--- config.mk ---
export PLATFORM = asap7
export DESIGN_NAME = mips_muldiv_unit_flat
export DESIGN_NICKNAME = d
export VERILOG_FILES = /design/src/rtl/mips_muldiv_unit_if.sv /design/src/rtl/mips_muldiv_unit.sv /design/src/flat_wrapper.sv
export SDC_FILE = /design/constraint.sdc
export NUM_CORES = 1
export LEC_CHECK = 0
export BUFFER_PORTS_ARGS = -buffer_cell BUFx2_ASAP7_75t_R
export CELL_PAD_IN_SITES_DETAIL_PLACEMENT = 0
export CELL_PAD_IN_SITES_GLOBAL_PLACEMENT = 1
export CORE_MARGIN = 1
export CORE_UTILIZATION = 50
export CORNER = TC
export DETAILED_ROUTE_END_ITERATION = 12
export PLACE_DENSITY = 0.94
export SLEW_MARGIN = 20
export SYNTH_ARGS = -nofsm -noshare
export SYNTH_HDL_FRONTEND = slang
export SYNTH_SLANG_ARGS = --single-unit
export TNS_END_PERCENT = 5
--- constraint.sdc ---
# times in ps, capacitances in fF
create_clock -name clk -period 840 [get_ports clk]
set_input_delay 42 -clock clk [delete_from_list [all_inputs] [get_ports clk]]
set_output_delay 42 -clock clk [all_outputs]
set_load 0.5 [all_outputs]
--- src/rtl/mips_muldiv_unit_if.sv ---
// Core <-> multiply/divide unit connection: request fields, status and HI/LO.
interface mips_muldiv_unit_if #(
  parameter int DATA_WIDTH = 32
);
  logic                  start;
  logic [2:0]            op;
  logic [DATA_WIDTH-1:0] src_a;
  logic [DATA_WIDTH-1:0] src_b;
  logic                  busy;
  logic                  done;
  logic                  div_by_zero;
  logic [DATA_WIDTH-1:0] hi;
  logic [DATA_WIDTH-1:0] lo;

  modport master (
    output start, op, src_a, src_b,
    input  busy, done, div_by_zero, hi, lo
  );

  modport slave (
    input  start, op, src_a, src_b,
    output busy, done, div_by_zero, hi, lo
  );
endinterface

--- src/rtl/mips_muldiv_unit.sv ---
// Iterative MULT/DIV unit with HI/LO, one bit per cycle.
// Define MIPS_MULDIV_UNSIGNED_EN to enable MULTU/DIVU (op 4/5).
module mips_muldiv_unit #(
  parameter int DATA_WIDTH = 32,
  parameter int CNT_WIDTH  = $clog2(DATA_WIDTH)
) (
  input  logic             clk,
  input  logic             rst,
  mips_muldiv_unit_if.slave md_io
);
  // state  | meaning
  // S_IDLE | waiting for start; MTHI/MTLO handled here
  // S_CALC | one multiplier/quotient bit per cycle
  // S_FIX  | sign correction and HI/LO commit
  typedef enum logic [1:0] {S_IDLE, S_CALC, S_FIX} state_e;

  localparam int DW = DATA_WIDTH;
  localparam logic [2:0] OP_MULT = 3'd0;
  localparam logic [2:0] OP_DIV  = 3'd1;
  localparam logic [2:0] OP_MTHI = 3'd2;
  localparam logic [2:0] OP_MTLO = 3'd3;
`ifdef MIPS_MULDIV_UNSIGNED_EN
  localparam logic [2:0] OP_MULTU = 3'd4;
  localparam logic [2:0] OP_DIVU  = 3'd5;
`endif

  state_e              state_q, state_d;
  logic [CNT_WIDTH-1:0] cnt_q, cnt_d;
  logic [2*DW-1:0]     acc_q, acc_d;
  logic [DW-1:0]       opd_q, opd_d;
  logic                is_div_q, is_div_d;
  logic                neg_lo_q, neg_lo_d;
  logic                neg_hi_q, neg_hi_d;
  logic                dbz_pend_q, dbz_pend_d;
  logic [DW-1:0]       hi_q, hi_d;
  logic [DW-1:0]       lo_q, lo_d;
  logic                done_q, done_d;
  logic                dbz_q, dbz_d;

  logic          mul_op, div_op, signed_op;
  logic          a_neg, b_neg;
  logic [DW-1:0] a_mag, b_mag;
  logic [DW:0]   mul_sum, div_shift, div_diff;
  logic          div_ok;
  logic [2*DW-1:0] prod_neg;
  logic [DW-1:0] quo, rem;

  always_comb begin
    mul_op    = (md_io.op == OP_MULT);
    div_op    = (md_io.op == OP_DIV);
    signed_op = 1'b1;
`ifdef MIPS_MULDIV_UNSIGNED_EN
    if (md_io.op == OP_MULTU) begin
      mul_op    = 1'b1;
      signed_op = 1'b0;
    end
    if (md_io.op == OP_DIVU) begin
      div_op    = 1'b1;
      signed_op = 1'b0;
    end
`endif
  end

  assign a_neg = signed_op & md_io.src_a[DW-1];
  assign b_neg = signed_op & md_io.src_b[DW-1];
  assign a_mag = a_neg ? (-md_io.src_a) : md_io.src_a;
  assign b_mag = b_neg ? (-md_io.src_b) : md_io.src_b;

  // acc holds {partial product, multiplier} or {remainder, dividend/quotient}
  assign mul_sum   = {1'b0, acc_q[2*DW-1:DW]} + (acc_q[0] ? {1'b0, opd_q} : '0);
  assign div_shift = acc_q[2*DW-1:DW-1];
  assign div_diff  = div_shift - {1'b0, opd_q};
  assign div_ok    = ~div_diff[DW];
  assign prod_neg  = -acc_q;
  assign quo       = acc_q[DW-1:0];
  assign rem       = acc_q[2*DW-1:DW];

  always_comb begin
    state_d    = state_q;
    cnt_d      = cnt_q;
    acc_d      = acc_q;
    opd_d      = opd_q;
    is_div_d   = is_div_q;
    neg_lo_d   = neg_lo_q;
    neg_hi_d   = neg_hi_q;
    dbz_pend_d = dbz_pend_q;
    hi_d       = hi_q;
    lo_d       = lo_q;
    done_d     = 1'b0;
    dbz_d      = 1'b0;
    case (state_q)
      S_IDLE: begin
        if (md_io.start) begin
          if (mul_op || div_op) begin
            state_d    = S_CALC;
            cnt_d      = CNT_WIDTH'(DW - 1);
            is_div_d   = div_op;
            acc_d      = {{DW{1'b0}}, (div_op ? a_mag : b_mag)};
            opd_d      = div_op ? b_mag : a_mag;
            neg_lo_d   = a_neg ^ b_neg;
            neg_hi_d   = a_neg;
            dbz_pend_d = div_op && (md_io.src_b == '0);
          end else if (md_io.op == OP_MTHI) begin
            hi_d = md_io.src_a;
          end else if (md_io.op == OP_MTLO) begin
            lo_d = md_io.src_a;
          end
        end
      end
      S_CALC: begin
        if (is_div_q) begin
          acc_d = {(div_ok ? div_diff[DW-1:0] : div_shift[DW-1:0]),
                   acc_q[DW-2:0], div_ok};
        end else begin
          acc_d = {mul_sum, acc_q[DW-1:1]};
        end
        cnt_d = cnt_q - 1'b1;
        if (cnt_q == '0) state_d = S_FIX;
      end
      S_FIX: begin
        if (is_div_q) begin
          // divide-by-zero leaves rem = |dividend|, so the sign fix restores src_a
          lo_d = dbz_pend_q ? '1 : (neg_lo_q ? (-quo) : quo);
          hi_d = neg_hi_q ? (-rem) : rem;
        end else begin
          {hi_d, lo_d} = neg_lo_q ? prod_neg : acc_q;
        end
        done_d  = 1'b1;
        dbz_d   = dbz_pend_q;
        state_d = S_IDLE;
      end
      default: state_d = S_IDLE;
    endcase
  end

  always_ff @(posedge clk or posedge rst) begin
    if (rst) begin
      state_q    <= S_IDLE;
      cnt_q      <= '0;
      acc_q      <= '0;
      opd_q      <= '0;
      is_div_q   <= 1'b0;
      neg_lo_q   <= 1'b0;
      neg_hi_q   <= 1'b0;
      dbz_pend_q <= 1'b0;
      hi_q       <= '0;
      lo_q       <= '0;
      done_q     <= 1'b0;
      dbz_q      <= 1'b0;
    end else begin
      state_q    <= state_d;
      cnt_q      <= cnt_d;
      acc_q      <= acc_d;
      opd_q      <= opd_d;
      is_div_q   <= is_div_d;
      neg_lo_q   <= neg_lo_d;
      neg_hi_q   <= neg_hi_d;
      dbz_pend_q <= dbz_pend_d;
      hi_q       <= hi_d;
      lo_q       <= lo_d;
      done_q     <= done_d;
      dbz_q      <= dbz_d;
    end
  end

  assign md_io.busy        = (state_q != S_IDLE);
  assign md_io.done        = done_q;
  assign md_io.div_by_zero = dbz_q;
  assign md_io.hi          = hi_q;
  assign md_io.lo          = lo_q;
endmodule

--- src/flat_wrapper.sv ---
// flat-port wrapper written by rule: the top's interface ports become plain ports
module mips_muldiv_unit_flat 
#(
  parameter int DATA_WIDTH = 32,
  parameter int CNT_WIDTH  = $clog2(DATA_WIDTH)
)
  (clk, rst, md_io_start, md_io_op, md_io_src_a, md_io_src_b, md_io_busy, md_io_done, md_io_div_by_zero, md_io_hi, md_io_lo);
  mips_muldiv_unit_if #(.DATA_WIDTH(DATA_WIDTH)) md_io_i ();
  input  logic clk;
  input  logic rst;
  input wire logic [$bits(md_io_i.start)-1:0] md_io_start;
  input wire logic [$bits(md_io_i.op)-1:0] md_io_op;
  input wire logic [$bits(md_io_i.src_a)-1:0] md_io_src_a;
  input wire logic [$bits(md_io_i.src_b)-1:0] md_io_src_b;
  output wire logic [$bits(md_io_i.busy)-1:0] md_io_busy;
  output wire logic [$bits(md_io_i.done)-1:0] md_io_done;
  output wire logic [$bits(md_io_i.div_by_zero)-1:0] md_io_div_by_zero;
  output wire logic [$bits(md_io_i.hi)-1:0] md_io_hi;
  output wire logic [$bits(md_io_i.lo)-1:0] md_io_lo;
  assign md_io_i.start = md_io_start;
  assign md_io_i.op = md_io_op;
  assign md_io_i.src_a = md_io_src_a;
  assign md_io_i.src_b = md_io_src_b;
  assign md_io_busy = md_io_i.busy;
  assign md_io_done = md_io_i.done;
  assign md_io_div_by_zero = md_io_i.div_by_zero;
  assign md_io_hi = md_io_i.hi;
  assign md_io_lo = md_io_i.lo;
  mips_muldiv_unit #(.DATA_WIDTH(DATA_WIDTH), .CNT_WIDTH(CNT_WIDTH)) u_core (.clk(clk), .rst(rst), .md_io(md_io_i));
endmodule
==> reports/metrics.yaml, run 1 <==
status: "completed"
synth_cell_type_count: 40
cts_max_path_buffers: 2
synth_cells: 2277
path_class: "reg2reg"
finalSetupViolCount: 0
synth_seq_cells: 173
crit_path_end: "u_core.md_io.hi[17]"
initial_core_util_pct: 50.6
cts_resized: 0
timing.rr.start: "u_core.acc_q[0]"
worstPathCellList: "BUFx3 -> AND5x1 -> AND5x1 -> AND5x1 -> AND5x1 -> AO21x1 -> AO21x1 -> AND2x2 -> AO32x1 -> XNOR2x2 -> AOI21x1"
final_antenna_net_count: 0
port_buffers: 136
crit_fanout: 31
dpl.hpwl_um: 6030
cp-start-kind: "register"
slew_violations: 0
synth-warning-count: 1
period_share_pct: 70.5
wl_per_cell_um: 3.02
worstPathRequired_ps: 898
viasPerCell: 8.89
vias: 23532
die_x_um: 25.7
worst_clock_skew_ps: 8.34
cts_made_buffers: 17
synth_ff_type: "DFFASRHQNx1"
slew-limit-headroom_pct: 17.5
rsz0062_at_grt: "no"
instances_no_fill: 2646
cellPowerDensity_mw_per_mm2: 11400
clock-sinks: 173
area_delta_synth_final_pct: 7.45
clock.fmax_mhz: 1690
crit_path_end_kind: "register"
r2r_cells: 11
arrival_ps: 650
core_um2: 556
r2r-end: "u_core.md_io.hi[17]"
hold_viol: 0
drtIter0Drc: 866
dieArea_um2: 661
hold_path.class: "in2reg"
place_congestion: 0.623
totalWireLength_um: 7980
nets: 2531
setup-tns-final_ps: 0
maxCapViolations: 0
first_pass_iters: 4
htreeDepth: 4
clkTransAtPathRegs_ps: 15
crit_top_cell: "AND5x1"
dpl.cell_count: 2591
max_stage_delay_ps: 74
tightest_slew_ps: 264
synthArstFlopShare_pct: 100
cts_tree: "built"
seq_area_frac_synth_pct: 23.3
track_usage_pct: 14.1
clock_latency_ps: 86
cts-root-buf: "BUFx8"
grt_pass1_wl_um: 11700
utilization_pct: 54.3
syn_area_um2: 281
period_minus_slack_ps: 592
cpMaxStageDelayCell: "AND5x1"
io_pins: 137
route.detailed.drc: 0
diodes: 0
synthesis.area_per_instance_um2: 0.123
dieHeight_um: 25.7
grt_pass1_vias: 20074
grt_overflow_total: 0
drive_above_1_share_pct: 42.4
grt_max_degree: 95
rows: 87
r2r_slack_ps: 248
power.leakage_nw: 226
ir_worst_vdd_v: 0.00327
cp-startpoint: "u_core.acc_q[0]"
[through the flow]
step	setup WS (ps)	area, um2	power (mW)	hold slack [ps]
detailed placement	272	292	3.12	64.9
CTS	267	300	3.40	0.0315
global route	245	302	3.53	1.90
global placement	206	291	3.09	63.6
finish	248	302	3.44	4.56
floorplan	175	288	2.82	55.7
[what timing repair did]
action	CTS	global route
hold buffers	18	2
hold endpoints to repair	22	5
setup buffers	0	0
[synthesized netlist by cell type (all sizes together), types with 3 or more instances]
cell type / number / share of area (%)
AND2: 162 / 5.0
AND3: 63 / 2.0
AND4: 43 / 1.6
AND5: 15 / 0.62
AO21: 200 / 6.2
AO22: 15 / 0.70
AO221: 23 / 1.2
AO222: 21 / 1.3
AO31: 3 / 0.25
AO32: 27 / 1.1
AOI21: 68 / 2.8
AOI211: 5 / 0.31
AOI22: 37 / 1.9
BUF: 187 / 4.9
DFFASRHQN: 173 / 23
INV: 175 / 2.7
MAJ: 34 / 1.6
NAND2: 135 / 4.2
NAND3: 6 / 0.34
NOR2: 91 / 2.8
OA21: 153 / 5.6
OA211: 105 / 4.4
OA22: 6 / 0.31
OA222: 3 / 0.19
OA31: 5 / 0.39
OA33: 4 / 0.21
OAI21: 28 / 1.2
OR2: 69 / 2.1
OR3: 100 / 3.1
OR4: 25 / 0.91
OR5: 17 / 0.71
XNOR2: 236 / 13
XOR2: 32 / 1.8
[power breakdown]
group          internal, mW  switching [mW]  leakage, nW
Clock                 0.163           0.117         10.9
Combinational          1.37            1.09          183
Sequential            0.434           0.269         31.7
[sequential cells by signal (all words and copies together) (netlist names)]
register	flops
u_core.acc_q	64
u_core.cnt_q	5
u_core.dbz_pend_q	1
u_core.is_div_q	1
u_core.md_io.div_by_zero	1
u_core.md_io.done	1
u_core.md_io.hi	32
u_core.md_io.lo	32
u_core.neg_hi_q	1
u_core.neg_lo_q	1
u_core.opd_q	32
u_core.state_q	2
[cell families (layout without fill, tap and decap cells)]
logic type                 count (synthesis)  in the layout  share of synthesized area [%]
DFF                                      173            173                           23.3
buffers and inverters                    362            385                           7.58
adders and majority gates                 36             36                           1.73
AOI/OAI and AO/OA                        709            709                           28.5
and+or+nand+nor                          728            728                           23.6
xor gates and xnor gates                 268            268                           15.3
other                                      1            173                         0.0156
[worst max-delay path, delay by kind of cell, from the launching register on]
family                    cells  cell delay (ps)
and+or+nand+nor               5              295
AOI/OAI and AO/OA             4               89
DFF                           1               67
buffers and inverters         1               58
xor gates and xnor gates      1               40
[metal layers]
metal  wire, um  track usage [%]  share of wire [%]
M2         2620             32.6                 33
M3         3960             28.5                 50
M4         1050             3.47                 13
M5          341             4.38                4.3
M6            9                0               0.11
M7            0                0                  0
[worst min-delay path by stage]
stage / start / endpoint / slack (ps) / cells past startpoint
after floorplan: md_io_src_b[30] / u_core.dbz_pend_q / 56 / 2
after global placement: u_core.cnt_q[2] / u_core.cnt_q[2] / 64 / 1
after detailed placement: u_core.cnt_q[2] / u_core.cnt_q[2] / 65 / 1
after CTS: md_io_src_a[21] / u_core.md_io.lo[21] / 0.03 / 4
after global routing: md_io_src_a[28] / u_core.md_io.lo[28] / 2 / 4
final: md_io_src_a[8] / u_core.md_io.lo[8] / 5 / 4
[cells in the final DEF (no fill, tap or decap), drive strengths merged, types with 23 or more instances in the layout]
cell	count
AO32	27
DFFASRHQN	173
NAND2	135
BUF	202
OR2	69
INV	182
MAJ	34
OA21	153
OAI21	28
AND3	63
NOR2	91
AOI22	37
OR4	25
AND2	162
AO221	23
AOI21	68
AO21	200
XOR2	32
OR3	100
TIEHI	173
XNOR2	236
AND4	43
OA211	105
[final cells by class]
class / instances / area, um2
Fill cell: 2789 / 254
Multi-Input combinational cell: 1741 / 194
Sequential cell: 173 / 65.6
Timing Repair Buffer: 178 / 14.5
Inverter: 175 / 7.71
Tie cell: 173 / 7.57
Clock buffer: 24 / 6.31
Tap cell: 174 / 5.07
Clock inverter: 8 / 1.06
Power figures use the tool's default switching activity.
==> inputs of run 2 (changes only) <==
==> constraint.sdc (replaced) <==
# times in ps, capacitances in fF
create_clock -name clk -period 570 [get_ports clk]
set_input_delay 28.5 -clock clk [delete_from_list [all_inputs] [get_ports clk]]
set_output_delay 28.5 -clock clk [all_outputs]
set_load 0.5 [all_outputs]
==> reports/metrics.yaml, run 2 (synthesized netlist as in run 1, its figures left out) <==
hold_viol: 0
route.detailed.drc: 0
cellPowerDensity_mw_per_mm2: 16600
diodes: 0
timing.rr.start: "u_core.opd_q[0]"
hold_ws_ps: 5.74
totalWireLength_um: 7900
worst_clock_skew_ps: 9.21
cp-start-kind: "register"
drive_above_1_share_pct: 44.0
hold_path.class: "in2reg"
first_pass_iters: 4
vias: 23773
cts_made_buffers: 17
crit_fanout: 23
grt_pass1_vias: 20352
routed-wl-m4_um: 1160
cts_resized: 0
max_stage_delay_ps: 79
slew-limit-headroom_pct: 25.2
slew_violations: 0
cts_tree: "built"
power.leakage_nw: 232
die_x_um: 25.7
cts_setup_buffers: 0
period_minus_slack_ps: 526
maxCapViolations: 0
largest_reg_flops: 64
nets: 2601
hold_start: "md_io_src_b[18]"
drtIter0Drc: 748
clock_latency_ps: 86
initial_core_util_pct: 50.6
dieArea_um2: 661
wl_per_cell_um: 2.91
cpMaxStageDelayCell: "DFFASRHQNx1"
finalSetupViolCount: 0
dieHeight_um: 25.7
rsz0062_at_grt: "no"
viasPerCell: 8.75
cp-startpoint: "u_core.opd_q[0]"
grt_overflow_total: 0
final_antenna_net_count: 0
area_delta_synth_final_pct: 9.37
worstPathCellList: "INVx1 -> AND2x2 -> FAx1 -> MAJx2 -> OA211x2 -> OA21x2 -> OR3x1 -> AND4x1 -> OR3x1 -> BUFx3 -> AND2x2 -> XNOR2x2 -> AO222x2"
htreeDepth: 4
cts_hold_buffers: 42
crit_path_end_kind: "register"
grt_max_degree: 95
clock.fmax_mhz: 1900
cts_max_path_buffers: 2
tightest_slew_ps: 239
dpl.hpwl_um: 6050
layout_common_cells: "XNOR2x2 (236), AO21x1 (200), BUFx2 (178)"
cts-root-buf: "BUFx8"
layout_commonest_cell: "XNOR2x2"
largest-register: "u_core.acc_q"
setup-tns-final_ps: 0
period_share_pct: 92.3
drt-m2-wl_um: 2590
arrival_ps: 599
worstPathRequired_ps: 643
m3_length_um: 3860
path_class: "reg2reg"
clock-sinks: 173
status: "completed"
core_um2: 556
place_congestion: 0.638
clkTransAtPathRegs_ps: 14
rows: 87
io_pins: 137
track_usage_pct: 14.0
grt_pass1_wl_um: 11600
port_buffers: 136
ir_worst_vdd_v: 0.00506
==> run 2: cell count changes in the layout (fill, tap and decap cells not counted) <==
cell | before | now
BUFx3 | 16 | 65
INVx3 | 0 | 1
BUFx6f | 3 | 2
INVx5 | 1 | 0
BUFx24 | 3 | 0
INVx8 | 1 | 5
CKINVDCx8 | 0 | 2
BUFx2 | 159 | 178
==> run 2: routing by layer <==
layer / track usage, % / vias up / share of wire [%]
M1: - / 8321 / -
M2: 32.8 / 13038 / 33
M3: 28.1 / 2206 / 49
M4: 3.53 / 206 / 15
M5: 3.89 / 2 / 3.5
M6: 0 / 0 / 0.013
M7: 0 / - / 0
==> run 2: area by class of cell <==
class | count | area, um2
Fill cell | 2781 | 248
Multi-Input combinational cell | 1741 | 194
Sequential cell | 173 | 65.6
Timing Repair Buffer | 248 | 19.6
Inverter | 175 | 7.71
Tie cell | 173 | 7.57
Clock buffer | 18 | 5.48
Tap cell | 174 | 5.07
Clock inverter | 14 | 2.26
==> run 2: final timing paths <==
| path | end | slack (ps) | cells after the start |
|---|---|---|---|
| worst min-delay path | u_core.acc_q[18] | 6 | 4 |
| worst max-delay path | u_core.acc_q[34] | 44 | 13 |
| max in group asynchronous | u_core.opd_q[10] | 364 | 5 |
| worst max register to register | u_core.acc_q[34] | 44 | 13 |
| worst min register to register | u_core.cnt_q[3] | 67 | 1 |
| min in group asynchronous | u_core.md_io.hi[21] | 9 | 4 |
==> run 2: report_power, final <==
group	switching (mW)	internal [mW]
Sequential	0.245	0.640
Combinational	1.76	2.06
Clock	0.186	0.223
==> run 2: stage by stage <==
stage | instances | instance area (um2) | worst slack, ps | utilization [%] | power [mW]
floorplan | 2449 | 289 | 0.969 | - | 4.18
global placement | 2642 | 296 | 43.1 | 53.4 | 4.60
detailed placement | 2642 | 296 | 39.3 | 53.4 | 4.64
CTS | 2716 | 307 | 46.4 | 55.3 | 5.06
global route | 2716 | 307 | 32.8 | 55.3 | 5.25
finish | 2716 | 307 | 43.9 | 55.3 | 5.11
==> run 2: critical path: cells and delay by family (launching register included) <==
| family | cells | cell delay [ps] |
|---|---|---|
| fa+ha+maj | 2 | 65 |
| xor+xnor | 1 | 25 |
| compound gates | 3 | 113 |
| simple gates | 5 | 160 |
| flops | 1 | 79 |
| buf+inv | 2 | 65 |
==> inputs of run 3 (changes only) <==
--- a/config.mk
+++ b/config.mk
@@ -12,6 +12,7 @@
 export CORE_UTILIZATION = 50
 export CORNER = TC
 export DETAILED_ROUTE_END_ITERATION = 12
+export HOLD_SLACK_MARGIN = 12.0
 export PLACE_DENSITY = 0.94
 export SLEW_MARGIN = 20
 export SYNTH_ARGS = -nofsm -noshare
==> reports/metrics.yaml, run 3 (synthesized netlist as in run 1, its figures left out) <==
status: "completed"
cellPowerDensity_mw_per_mm2: 16500
die_x_um: 25.7
hold_path.class: "in2reg"
cts_made_buffers: 17
hold_ws_ps: 14.4
io_pins: 137
track_usage_pct: 14.1
area_delta_synth_final_pct: 10.4
p_sw_mw: 2.19
switching_share_pct: 42.9
first_pass_iters: 4
max_stage_delay_ps: 83
combPwrFrac_pct: 74.7
cpMaxStageDelayCell: "DFFASRHQNx1"
finalSetupViolCount: 0
core_um2: 556
cts_hold_buffers: 80
slew_violations: 0
cts_max_path_buffers: 2
cts_resized: 0
crit_path_end_kind: "register"
period_share_pct: 93.5
htreeDepth: 4
dieHeight_um: 25.7
dieArea_um2: 661
tightest_slew_ps: 230
p_seq_share_pct: 17.3
port_buffers: 136
place_congestion: 0.638
totalWireLength_um: 7950
p_total_mw: 5.12
largest-register: "u_core.acc_q"
slew-limit-headroom_pct: 28.0
drive_above_1_share_pct: 44.8
grt_pass1_wl_um: 11700
final_antenna_net_count: 0
grt_overflow_total: 0
worst_clock_skew_ps: 9.30
setup-tns-final_ps: 0
vias: 23843
ir_worst_vdd_v: 0.00505
hold_viol: 0
cp_num_buf_inv: 2
crit_fanout: 75
cts_setup_buffers: 0
placed_area_um2: 296
nets: 2640
clock_latency_ps: 86
maxCapViolations: 0
r2r_slack_ps: 37
clkTransAtPathRegs_ps: 15
clock.fmax_mhz: 1880
p_int_mw: 2.92
dpl.hpwl_um: 6050
viasPerCell: 8.65
clockPowerShare_pct: 8.0
critPathTopFamily: "compound AO/OA/AOI/OAI gates"
cts-root-buf: "BUFx8"
utilization_pct: 55.8
arrival_ps: 610
rsz0062_at_grt: "no"
worstPathCellList: "BUFx10 -> BUFx3 -> NOR2x1 -> XNOR2x2 -> NAND2x1 -> OA22x2 -> OA22x2 -> OA222x2 -> OA21x2 -> XNOR2x2 -> AO32x1 -> OR2x2"
worstPathRequired_ps: 647
layout_commonest_cell: "XNOR2x2"
wl_per_cell_um: 2.89
grt_max_degree: 95
grt_pass1_vias: 20578
period_minus_slack_ps: 533
cp-start-kind: "register"
rows: 87
fin_area_um2: 310
clock-sinks: 173
drtIter0Drc: 775
cts_tree: "built"
diodes: 0
route.detailed.drc: 0
path_class: "reg2reg"
largest_reg_flops: 64
layout_common_cells: "XNOR2x2 (236), BUFx2 (217), AO21x1 (200)"
initial_core_util_pct: 50.6
power.leakage_nw: 235
[run 3: path summary, 6_finish.rpt]
kind                                            end  depth (start not counted)            start
worst min-delay path               u_core.opd_q[25]                          5  md_io_src_b[25]
worst max register to register     u_core.acc_q[61]                         12  u_core.acc_q[0]
min in group asynchronous       u_core.md_io.hi[19]                          5              rst
worst min register to register      u_core.cnt_q[3]                          1  u_core.cnt_q[3]
worst max-delay path               u_core.acc_q[61]                         12  u_core.acc_q[0]
max in group asynchronous          u_core.opd_q[10]                          6              rst
[run 3: metal layers]
metal / wire [um] / global-route usage [%]
M6: 4 / 0
M2: 2610 / 32.9
M4: 1150 / 3.59
M7: 0 / 0
M5: 268 / 3.89
M3: 3920 / 28.4
[run 3: worst reg2reg max path: stages, from the launching register on]
cell	delay [ps]
DFFASRHQNx1	83
BUFx10	47
BUFx3	104
NOR2x1	27
XNOR2x2	42
NAND2x1	19
OA22x2	30
OA22x2	22
OA222x2	33
OA21x2	27
XNOR2x2	37
AO32x1	31
OR2x2	24
[run 3: layout make-up]
type                       instances  area (um2)
inverter                         175        7.71
tap                              174        5.07
tie                              173        7.57
sequential                       173        65.6
multi-input combinational       1741         194
clock buffer                      18        5.48
fill                            2762         245
clock inverter                    14        2.26
timing repair buffer             287        22.4
[run 3: power groups by stage]
stage                     sequential, mW  clock (mW)  combinational [mW]
after global placement             0.880           0                3.72
after floorplan                    0.776           0                3.40
final                              0.885       0.409                3.82
after global routing               0.894       0.422                3.93
after detailed placement           0.885           0                3.75
after CTS                          0.877       0.410                3.78
[run 3: per-stage QoR]
step	worst slack, ps	std cells
CTS	46.4	2754
detailed placement	39.3	2642
floorplan	0.969	2449
global route	32.8	2755
global placement	43.1	2642
finish	36.8	2755
